$ cat src/rtl/shift_load_arbiter.sv
// rtl/shift_load_arbiter.sv - two-requester round-robin parallel-load, MSB-first serial shifter
module shift_load_arbiter #(
    parameter int WIDTH = 4
) (
    input  logic             clk,
    input  logic             rst,
    input  logic [1:0]       req,
    input  logic [WIDTH-1:0] din0,
    input  logic [WIDTH-1:0] din1,
    output logic [1:0]       gnt,
    output logic [WIDTH-1:0] q,
    output logic             sout,
    output logic             sout_valid,
    input  logic             sout_ready,
    output logic             src,
    output logic             busy,
    output logic             done
);

    localparam int CW = $clog2(WIDTH);
    localparam logic [CW-1:0] CNT_LAST = CW'(WIDTH - 1);

    localparam logic [1:0] ST_IDLE  = 2'd0;
    localparam logic [1:0] ST_SHIFT = 2'd1;
    localparam logic [1:0] ST_DONE  = 2'd2;

    logic [1:0]       state_q, state_d;
    logic [CW-1:0]    cnt_q, cnt_d;
    logic             ptr_q, ptr_d;
    logic [WIDTH-1:0] shreg_q, shreg_d;
    logic             src_q, src_d;
    logic [1:0]       gnt_q, gnt_d;
    logic             idx;

    always_comb begin
        state_d = state_q;
        cnt_d   = cnt_q;
        ptr_d   = ptr_q;
        shreg_d = shreg_q;
        src_d   = src_q;
        gnt_d   = 2'b00;
        idx     = 1'b0;
        case (state_q)
            ST_IDLE: begin
                if (req != 2'b00) begin
                    // Contention resolves to the pointer; a lone request wins outright.
                    idx     = (req == 2'b11) ? ptr_q : req[1];
                    shreg_d = idx ? din1 : din0;
                    src_d   = idx;
                    gnt_d   = idx ? 2'b10 : 2'b01;
                    cnt_d   = '0;
                    ptr_d   = ~idx;
                    state_d = ST_SHIFT;
                end
            end
            ST_SHIFT: begin
                if (sout_ready) begin
                    shreg_d = {shreg_q[WIDTH-2:0], 1'b0};
                    if (cnt_q == CNT_LAST) begin
                        cnt_d   = '0;
                        state_d = ST_DONE;
                    end else begin
                        cnt_d = cnt_q + 1'b1;
                    end
                end
            end
            ST_DONE: state_d = ST_IDLE;
            default: state_d = ST_IDLE;
        endcase
    end

    always_ff @(posedge clk) begin
        if (!rst) begin
            state_q <= ST_IDLE;
            cnt_q   <= '0;
            ptr_q   <= 1'b0;
            shreg_q <= '0;
            src_q   <= 1'b0;
            gnt_q   <= 2'b00;
        end else begin
            state_q <= state_d;
            cnt_q   <= cnt_d;
            ptr_q   <= ptr_d;
            shreg_q <= shreg_d;
            src_q   <= src_d;
            gnt_q   <= gnt_d;
        end
    end

    assign gnt        = gnt_q;
    assign q          = shreg_q;
    assign sout       = shreg_q[WIDTH-1];
    assign sout_valid = (state_q == ST_SHIFT);
    assign busy       = (state_q != ST_IDLE);
    assign done       = (state_q == ST_DONE);
    assign src        = src_q;

endmodule

$ cat config.mk
export PLATFORM = ihp-sg13g2
export DESIGN_NAME = shift_load_arbiter
export DESIGN_NICKNAME = d
export VERILOG_FILES = /design/src/rtl/shift_load_arbiter.sv
export SDC_FILE = /design/constraint.sdc
export NUM_CORES = 1
export LEC_CHECK = 0
export ABC_AREA = 1
export BUFFER_PORTS_ARGS = -buffer_cell sg13g2_buf_2
export CAP_MARGIN = 25
export CORE_AREA = 20 20 83 86
export CTS_CLUSTER_SIZE = 7
export DETAILED_ROUTE_END_ITERATION = 8
export DIE_AREA = 0 0 103 106
export GPL_TIMING_DRIVEN = 1
export HOLD_SLACK_MARGIN = 0.15
export PLACE_DENSITY_LB_ADDON = 0.2
export SLEW_MARGIN = 20
export SYNTH_ARGS = -nofsm -noshare
export SYNTH_HDL_FRONTEND = slang
export SYNTH_SLANG_ARGS = --single-unit
export TNS_END_PERCENT = 20
$ cat constraint.sdc
create_clock -name clk -period 0.9 [get_ports clk]
set_clock_uncertainty 0.1 [all_clocks]
set_input_delay 0.09 -clock clk [delete_from_list [all_inputs] [get_ports clk]]
set_output_delay 0.09 -clock clk [all_outputs]
set_load 0.005 [all_outputs]
* Word-level counts from Yosys, hierarchy flattened
Index checks and enable logic that the tools add are counted.
Operators by class: $add $sub $neg 1, equality and inequality tests 7, muxes and demuxes 14, bitwise logic cells 1, reduce and logical (&&, ||, !) cells 8
Operators by type and width (number):
- 2-bit 2-to-1 mux | 7
- 4-bit 2-to-1 mux | 3
- 3-bit AND reduction | 3
- 2-bit one-hot mux with 2 select lines | 2
- 4-bit one-hot mux with 2 select lines | 1
- 2-bit == test, second input constant | 3
- 2-bit nonzero test | 3
- 2-bit by 1-bit != test with 1-bit output, second input constant | 2
- 2-bit by 1-bit adder with 2-bit output, second input constant | 1
- 2-bit by 1-bit == test with 1-bit output, second input constant | 1
- 2-bit logical NOT | 1
- 2-bit != test, second input constant | 1
- 2-bit AND reduction | 1
- 1-bit 2-to-1 mux | 1
- 1-bit NOT | 1
Word-level totals: register bits 12, input port bits 13, output and inout bits 11, logic and storage cells 37

* Longest topological paths before layout
Gate-level depths: netlist of the first run.
word-level depth 5, gate-level depth with buffers 8

* Worst setup path after synthesis of the first run
OpenSTA, ideal clock, no wires.
path type flip-flop to flip-flop, start point register state_q[0], end point register cnt_q[1], setup time 0.124 ns, arrival time 0.579 ns, required time 0.676 ns, path slack 0.097 ns, stages on the path, launching flop included 7, buffers on the path 1, period minus slack after synthesis 0.803 ns, path through dfrbpq_1 -> nor2_2 -> nand2_2 -> buf_4 -> nand2_2 -> nand3_1 -> a21oi_1
On the way: longest elaborated chain between the ends 3, elaborated cells on any way between the ends 7, classes of those cells eq/ne: 3; mux: 1; reduce/logical: 3
RTL lines:
- from (decl) | line 27 | logic [1:0] state_q, state_d;
- from (signal assigned) | line 81 | state_q <= state_d;
- 2-bit by 1-bit == test with 1-bit output or 2-bit logical NOT (tied branches) | line 43 | case (state_q)
- 2-bit by 1-bit != test with 1-bit output (no line) (tied with other cells)
- 3-bit AND reduction (no line)
- to (signal assigned) | line 82 | cnt_q <= cnt_d;
- to (decl) | line 28 | logic [CW-1:0] cnt_q, cnt_d;
Parallel ways exist; a longest one is shown, timed or not. A chain may end at the register's enable or synchronous reset.

* Worst setup path after layout of the first run
start point register state_q[1], end point register shreg_q[3], in the netlist q[3]
On the way: longest elaborated chain between the ends 3, elaborated cells on any way between the ends 7, classes of those cells eq/ne: 3; mux: 1; reduce/logical: 3
RTL lines:
- 2-bit by 1-bit == test with 1-bit output or 2-bit logical NOT (tied branches) | line 43
- 2-bit by 1-bit != test with 1-bit output (no line) (tied with other cells)
- 3-bit AND reduction (no line)
- to (signal assigned) | line 84 | shreg_q <= shreg_d;
- to (decl) | line 30 | logic [WIDTH-1:0] shreg_q, shreg_d;
Parallel ways exist; a longest one is shown, timed or not.

==> results_dict.tcl, run 1 <==
set metrics [dict create \
    clock-sinks 12 \
    grt_pass1_vias 686 \
    grt_use_total 0.0337 \
    worstMarginPinSlew_ps 130 \
    path_class "reg2reg" \
    syn_inst 82 \
    slowest_delay_ps 210 \
    cts-root-buf "buf_2" \
    ys_seq_area_frac 0.484 \
    initial_utilization 0.322 \
    grt_setup_unrepaired "yes" \
    critPathCaptureType "flip-flop" \
    fin_crit_sh 0.993 \
    netlist_area_sq_um 1220 \
    avgSynthCellArea_sq_um 14.8 \
    placementRows 16 \
    dieArea_sq_um 10900 \
    synth.most_common_cell "dfrbpq_1" \
    hold_viol 0 \
    crit_chain "nor2_2, nand2_2, buf_2, nand3_1, nand2_1, nor2_2, nor2b_1" \
    powerDensity_nw_per_um2 709 \
    drc 0 \
    h-tree-depth 1 \
    area_growth_pct 46.9 \
    grt_pass1_wl_mm 3.96 \
    cp_top_family "simple AND/OR/NAND/NOR gates" \
    vias_per_cell 4.73 \
    fin_crit_ps 893 \
    cp_common_cell "nor2_2" \
    grt.overflow.total 0 \
    tapCellCount 0 \
    synth_warnings 1 \
    postLayoutSetupSlackWorst_ps 6.70 \
    route.vias.total 657 \
    multi_input_area_sq_um 539 \
    clkSlewWorstSetupHoldPaths_ps 70 \
    seqCellArea_sq_um 591 \
    postRouteAntennaNets 0 \
    synth_top_area_cell "dfrbpq_1" \
    routedWlPerCell_um 18.6 \
    setup_viol 0 \
    critPathLaunchType "flip-flop" \
    peakVddDrop_mv 5.61 \
    drv_fanout 0 \
    drt_iter0_drc 18 \
    synth_flop_cell "dfrbpq_1" \
    synth_top_cell_area_share 0.484 \
    cts_tree "done" \
    slew_violations 0 \
    clk_latency_ps 170 \
    maxCapViolCount 0 \
    grt_start_max_net_pins 8 \
    pre_cts_slack_ps -2.56 \
    cp_slowest_cell "dfrbpq_2" \
    path_buf_inv 1 \
    synth_common_cells "dfrbpq_1, nand3_1, a21oi_1, nand2_1" \
    antenna_cells 0 \
    fill_cells 239 \
    clk_path_buf_depth 2 \
    crit_fanout 6 \
    nets 154 \
    drt_pass1_iterations 4 \
    drive_gt1_frac 0.345 \
    max_freq_mhz 1120 \
    hold_ws_ps 143 \
    wirelength_mm 2.58 \
    postLayoutCoreUtil 0.473 \
    place_congestion 0.535 \
    portBuffers 23 \
    slew-limit-headroom 0.948 \
    numCtsBuffers 3 \
    crit_required_ps 860 \
    p_leak_nw 132 \
    io_pins 24 \
    die_x_um 103 \
    synth_seq_cells 12 \
    hold_class "in2reg" \
    fp.dieH_um 106 \
    coreArea_sq_um 3770 \
    ys_types 19 \
    yosys-top-cells-area "dfrbpq_1, nand3_1, a21oi_1" \
    arrival_ps 850 \
    hpwl_mm 2.07 \
    status "finished clean" \
    grt_antenna_before_repair 0 \
]
==> path summary, 6_finish.rpt <==
check | start | to | slack [ps] | cells after the start
worst max-delay path | state_q[1]$_SDFFE_PN0P_ | q[3]$_SDFFE_PN0P_ | 7 | 7
worst min-delay path | req[0] | gnt[1]$_SDFF_PN0_ | 140 | 4
worst min register to register | ptr_q$_SDFFE_PN0P_ | ptr_q$_SDFFE_PN0P_ | 220 | 2
worst max register to register | state_q[1]$_SDFFE_PN0P_ | q[3]$_SDFFE_PN0P_ | 7 | 7
==> where the power goes <==
part	internal, mW	switching [mW]
registers	0.785	0.0218
clock network	0.0667	0.104
logic	0.150	0.138
==> logic make-up after synthesis <==
| logic type | Yosys count | synth area share |
|---|---|---|
| compound gates | 13 | 0.0999 |
| other cells | 1 | 0.00597 |
| flops | 12 | 0.484 |
| simple gates | 43 | 0.330 |
| buf+inv | 13 | 0.0806 |
==> placed cells by master (no fill, tap or decap) <==
| cell | count |
|---|---|
| dfrbpq_2 | 2 |
| buf_1 | 10 |
| nor2_2 | 2 |
| nor2b_1 | 2 |
| inv_4 | 1 |
| a22oi_1 | 2 |
| inv_2 | 5 |
| nand2_1 | 7 |
| nand3_1 | 10 |
| a21oi_1 | 7 |
| a21oi_2 | 1 |
| o21ai_1 | 3 |
| nor3_1 | 2 |
| dlygate4sd3_1 | 10 |
| nand3b_1 | 5 |
| or2_1 | 1 |
| nand2b_1 | 4 |
| nand2_2 | 7 |
| nor2_1 | 2 |
| buf_2 | 29 |
| dfrbpq_1 | 10 |
| tiehi | 12 |
| inv_1 | 4 |
| nor2b_2 | 1 |
==> registers in the layout, summed over array words and instances (netlist names) <==
signal	flops
ptr_q	1
cnt_q	2
src	1
gnt	2
q	4
state_q	2
==> worst min-delay path, delay by kind of cell <==
kind / cells / cell delay (ps)
buffers and inverters: 1 / 60
AND/OR/NAND/NOR: 3 / 230
==> metal layers <==
metal / GRT usage / vias up / routed length [um]
Metal4: 0 / 0 / 13
Metal2: 0.0823 / 272 / 1360
Metal5: 0 / - / 0
Metal1: - / 381 / -
Metal3: 0.0563 / 4 / 1210
==> cell type report <==
type,count,share of cell area
inverter,10,0.0386
sequential,12,0.331
tie,12,0.0488
timing repair buffer,46,0.264
multi-input combinational,56,0.302
clock buffer,3,0.0152
==> through the flow <==
| step | area (sq um) | setup TNS, ps | total power [mW] | instances |
|---|---|---|---|---|
| after floorplan | 1300 | 0 | 0.955 | 93 |
| after global placement | 1530 | -10.2 | 1.06 | 121 |
| after detailed placement | 1530 | -3.62 | 1.06 | 121 |
| after CTS | 1730 | -0.541 | 1.25 | 135 |
| after global routing | 1790 | -341 | 1.33 | 139 |
| final | 1790 | 0 | 1.27 | 139 |
==> repair_timing <==
item | CTS | global route
setup buffers | 1 | 4
resized for setup | 2 | 8
hold buffers | 10 | 0
pin swaps | 2 | 2
endpoints found under the hold margin | 12 | 0
setup endpoints to repair | 7 | 11
gates cloned | 0 | 0
Note: power is estimated with default switching activity, not from simulation.
==> inputs of run 2 (changes only) <==
--- a/config.mk
+++ b/config.mk
@@ -6,12 +6,12 @@
 export NUM_CORES = 1
 export LEC_CHECK = 0
 export ABC_AREA = 1
-export BUFFER_PORTS_ARGS = -buffer_cell sg13g2_buf_2
 export CAP_MARGIN = 25
 export CORE_AREA = 20 20 83 86
 export CTS_CLUSTER_SIZE = 7
 export DETAILED_ROUTE_END_ITERATION = 8
 export DIE_AREA = 0 0 103 106
+export DONT_BUFFER_PORTS = 1
 export GPL_TIMING_DRIVEN = 1
 export HOLD_SLACK_MARGIN = 0.15
 export PLACE_DENSITY_LB_ADDON = 0.2
==> run 2 against run 1 <==
Against the previous run: the flow now finishes with violations (negative hold slack); critical path depth is the same; combinational power shrank 32%; utilization shrank 9.9 points; sequential share of layout area grew 8.8 points; clock power shrank 3%; first-iteration DRC count grew 83%; routed wire length shrank 9.3%; non-clock buffer count shrank 37; sequential power grew 1%; fmax grew 0.19%; hold slack lost 240 ps; count of clock-buffer cells in the layout is the same.
==> results_dict.tcl, run 2 (same netlist as run 1, synthesis figures left out) <==
set metrics [dict create \
    status "complete, but fails checks" \
    violations "negative hold slack" \
    drt_pass1_iterations 4 \
    drv_fanout 0 \
    initial_utilization 0.322 \
    max_freq_mhz 1120 \
    wirelength_metal2_mm 1.13 \
    clk_latency_ps 160 \
    clkSlewWorstSetupHoldPaths_ps 60 \
    grt_use_total 0.0316 \
    wl_metal4_um 20 \
    postRouteAntennaNets 0 \
    critPathLaunchType "flip-flop" \
    grt.overflow.total 0 \
    final_cell_mix "tiehi, nand3_1, dfrbpq_1" \
    placementRows 16 \
    path_class "reg2reg" \
    hpwl_mm 1.98 \
    hold_class "in2reg" \
    clk_path_buf_depth 2 \
    clock-sinks 12 \
    hold_viol 6 \
    maxCapViolCount 0 \
    arrival_ps 840 \
    route.vias.total 550 \
    fin_cells 102 \
    wirelength_mm 2.34 \
    h-tree-depth 1 \
    peakVddDrop_mv 3.51 \
    antenna_cells 0 \
    portBuffers 0 \
    fp.dieH_um 106 \
    largest_reg_flops 4 \
    dp_cells 96 \
    layout_commonest_cell "tiehi" \
    grt_setup_unrepaired "yes" \
    grt_pass1_wl_mm 3.54 \
    postLayoutSetupSlackWorst_ps 8.40 \
    powerDensity_nw_per_um2 835 \
    drive_gt1_frac 0.225 \
    setup_viol 0 \
    slowest_delay_ps 210 \
    numCtsBuffers 3 \
    routedWlPerCell_um 23.0 \
    io_pins 24 \
    crit_chain "nor2_2, nand2_2, inv_2, nand2_1, nor2b_1, nor2_2, nor2b_1" \
    drt_iter0_drc 33 \
    pre_cts_slack_ps 2.78 \
    grt_start_max_net_pins 8 \
    fin_crit_ps 892 \
    grt_antenna_before_repair 0 \
    nets 117 \
    grt_pass1_vias 548 \
    slew-limit-headroom 0.942 \
    crit_fanout 4 \
    fin_crit_sh 0.991 \
    coreArea_sq_um 3770 \
    cts_tree "done" \
    p_leak_nw 153 \
    path_buf_inv 1 \
    hold_ws_ps -93.8 \
    place_congestion 0.551 \
    slew_violations 0 \
    cp_slowest_cell "dfrbpq_2" \
    cp_top_family "simple AND/OR/NAND/NOR gates" \
    area_growth_pct 16.1 \
    tapCellCount 0 \
    vias_per_cell 5.39 \
    dr_wl_metal3_mm 1.19 \
    die_x_um 103 \
    worstMarginPinSlew_ps 146 \
    crit_required_ps 850 \
    cts-root-buf "buf_2" \
    dieArea_sq_um 10900 \
    critPathCaptureType "flip-flop" \
    drc 0 \
    fin_tns_setup_ps 0 \
]
## run 2: worst paths after layout
kind                                         startpoint  cells past startpoint  slack [ps]                 end
worst min register to register       ptr_q$_SDFFE_PN0P_                      2         210  ptr_q$_SDFFE_PN0P_
worst max register to register  state_q[1]$_SDFFE_PN0P_                      7           8   q[3]$_SDFFE_PN0P_
worst min-delay path                                rst                      2         -90    src$_SDFFE_PN0P_
worst max-delay path            state_q[1]$_SDFFE_PN0P_                      7           8   q[3]$_SDFFE_PN0P_
## run 2: what timing repair did
action,CTS,global route
setup buffers,0,1
gates resized for setup,3,5
setup endpoints to repair,2,11
endpoints found under the hold margin,12,12
hold buffers,1,1
pin swaps,2,2
## run 2: final cells by class
cell class                 count  area [sq um]
tie                           12          87.1
inverter                      10          65.3
fill                         246          2360
timing repair buffer           9           103
multi-input combinational     56           537
clock buffer                   3          27.2
sequential                    12           591
## run 2: layer usage
metal   global-route usage  vias to the layer above  share of wire
Metal5                   0                        -              0
Metal4                   0                        0         0.0085
Metal3              0.0556                       10           0.51
Metal2              0.0731                      231           0.48
Metal1                   -                      309              -
## run 2: power breakdown
part	internal, mW	total, mW	switching (mW)
clock	0.0666	0.166	0.0994
combinational	0.0890	0.196	0.107
sequential	0.786	0.816	0.0301
## run 2: through the flow
| step | instance area [sq um] | hold slack [ps] | utilization | power [mW] |
|---|---|---|---|---|
| after floorplan | 1300 | 75.6 | - | 0.955 |
| final | 1410 | -93.8 | 0.374 | 1.18 |
| after detailed placement | 1310 | 84.6 | 0.347 | 1.00 |
| after global routing | 1410 | -107 | 0.374 | 1.24 |
| after global placement | 1310 | 83.5 | 0.347 | 1.00 |
| after CTS | 1370 | -101 | 0.363 | 1.18 |
==> inputs of run 3 (changes only) <==
--- a/config.mk
+++ b/config.mk
@@ -7,6 +7,8 @@
 export LEC_CHECK = 0
 export ABC_AREA = 1
 export CAP_MARGIN = 25
+export CELL_PAD_IN_SITES_DETAIL_PLACEMENT = 1
+export CELL_PAD_IN_SITES_GLOBAL_PLACEMENT = 1
 export CORE_AREA = 20 20 83 86
 export CTS_CLUSTER_SIZE = 7
 export DETAILED_ROUTE_END_ITERATION = 8
==> run 3 against run 2 <==
Against the previous run: the run still ends with negative hold slack unresolved; sequential share of layout area shrank 0.27 points; via count fell by 0.18%; routed wire length rose by 10%; critical endpoint unchanged; cell count rose by 4.9%; design area rose by 0.64%.
==> results_dict.tcl, run 3 (same netlist as run 1, synthesis figures left out) <==
set metrics [dict create \
    hold_ws_ps -101 \
    grt_use_total 0.0355 \
    violations "negative hold slack" \
    crit_required_ps 860 \
    place_congestion 0.497 \
    wirelength_mm 2.58 \
    grt_start_max_net_pins 9 \
    nets 122 \
    path_class "reg2reg" \
    drt_iter0_drc 15 \
    slew-limit-headroom 0.944 \
    io_pins 24 \
    clk_latency_ps 170 \
    setup_viol 0 \
    postRouteAntennaNets 0 \
    arrival_ps 860 \
    p_leak_nw 140 \
    largest_reg_flops 4 \
    max_freq_mhz 1110 \
    drive_gt1_frac 0.206 \
    hpwl_mm 2.15 \
    crit_fanout 8 \
    tapCellCount 0 \
    slew_violations 0 \
    drv_fanout 0 \
    dpl_cell_area_sq_um 1340 \
    hold_class "in2reg" \
    hold_viol 5 \
    placementRows 16 \
    peakVddDrop_mv 3.00 \
    cts_tree "done" \
    area_growth_pct 16.9 \
    grt_antenna_before_repair 0 \
    fp.dieH_um 106 \
    dp_cells 99 \
    die_x_um 103 \
    grt_pass1_vias 622 \
    fin_cells 107 \
    layout_commonest_cell "tiehi" \
    grt_setup_unrepaired "yes" \
    cts-root-buf "buf_2" \
    powerDensity_nw_per_um2 837 \
    clkSlewWorstSetupHoldPaths_ps 70 \
    numCtsBuffers 3 \
    status "complete, but fails checks" \
    portBuffers 0 \
    drt_pass1_iterations 4 \
    critPathLaunchType "flip-flop" \
    routedWlPerCell_um 24.1 \
    worstMarginPinSlew_ps 140 \
    clock-sinks 12 \
    route.vias.total 549 \
    design_area_sq_um 1420 \
    initial_utilization 0.322 \
    antenna_cells 0 \
    critPathCaptureType "flip-flop" \
    vias_per_cell 5.13 \
    grt_pass1_wl_mm 4.08 \
    maxCapViolCount 0 \
    fin_tns_setup_ps 0 \
    drc 0 \
    dieArea_sq_um 10900 \
    fin_crit_sh 0.999 \
    grt.overflow.total 0 \
    final_cell_mix "tiehi, buf_1, nand3_1, dfrbpq_1, a21oi_1" \
    postLayoutCoreUtil 0.376 \
    h-tree-depth 1 \
    fin_crit_ps 899 \
    clk_path_buf_depth 2 \
    coreArea_sq_um 3770 \
]
==> run 3: cell types whose count changed in the layout (fill, tap and decap cells not counted), sizes merged <==
| cell | change |
|---|---|
| buf | +7 |
| dlygate4sd3 | -2 |
==> run 3: where the power goes <==
| part | internal (mW) | switching, mW | total, mW |
|---|---|---|---|
| logic | 0.0890 | 0.110 | 0.199 |
| registers | 0.785 | 0.0312 | 0.817 |
| clock network | 0.0667 | 0.106 | 0.173 |
==> run 3: critical path: stages, from the launching register on <==
cell	delay, ps
dfrbpq_2	210
inv_4	30
nand3_1	110
buf_4	130
inv_2	40
nand2_2	40
nand2_1	40
nor2_1	30
nor2b_1	40
==> run 3: area by class of cell <==
type	count	area [sq um]
Clock buffer	3	27.2
Fill cell	290	2350
Inverter	10	67.1
Multi-Input combinational cell	56	530
Sequential cell	12	591
Tie cell	12	87.1
Timing Repair Buffer	14	118
==> run 3: worst paths after layout <==
kind	slack (ps)	to	start	cells past startpoint
worst max register to register	0.8	q[3]$_SDFFE_PN0P_	state_q[1]$_SDFFE_PN0P_	8
worst max-delay path	0.8	q[3]$_SDFFE_PN0P_	state_q[1]$_SDFFE_PN0P_	8
worst min-delay path	-100	q[2]$_SDFFE_PN0P_	rst	2
worst min register to register	220	ptr_q$_SDFFE_PN0P_	ptr_q$_SDFFE_PN0P_	2
==> run 3: metal layers <==
layer,routed length [um],vias to the layer above,global-route usage
Metal2,1550,233,0.0979
Metal5,0,-,0
Metal4,0,0,0
Metal1,-,316,-
Metal3,1030,0,0.0513
==> run 3: metrics by stage <==
stage | total power, mW | setup slack, ps
after floorplan | 0.955 | 96.9
after global placement | 1.01 | -15.7
after detailed placement | 1.02 | -46.4
after CTS | 1.20 | -20.5
after global routing | 1.25 | -66.9
final | 1.19 | 0.752
==> run 3: timing repair <==
action,CTS,global route
pin swaps,3,5
endpoints found under the hold margin,12,12
resized for setup,5,1
setup buffers,3,2
setup endpoints to repair,6,8
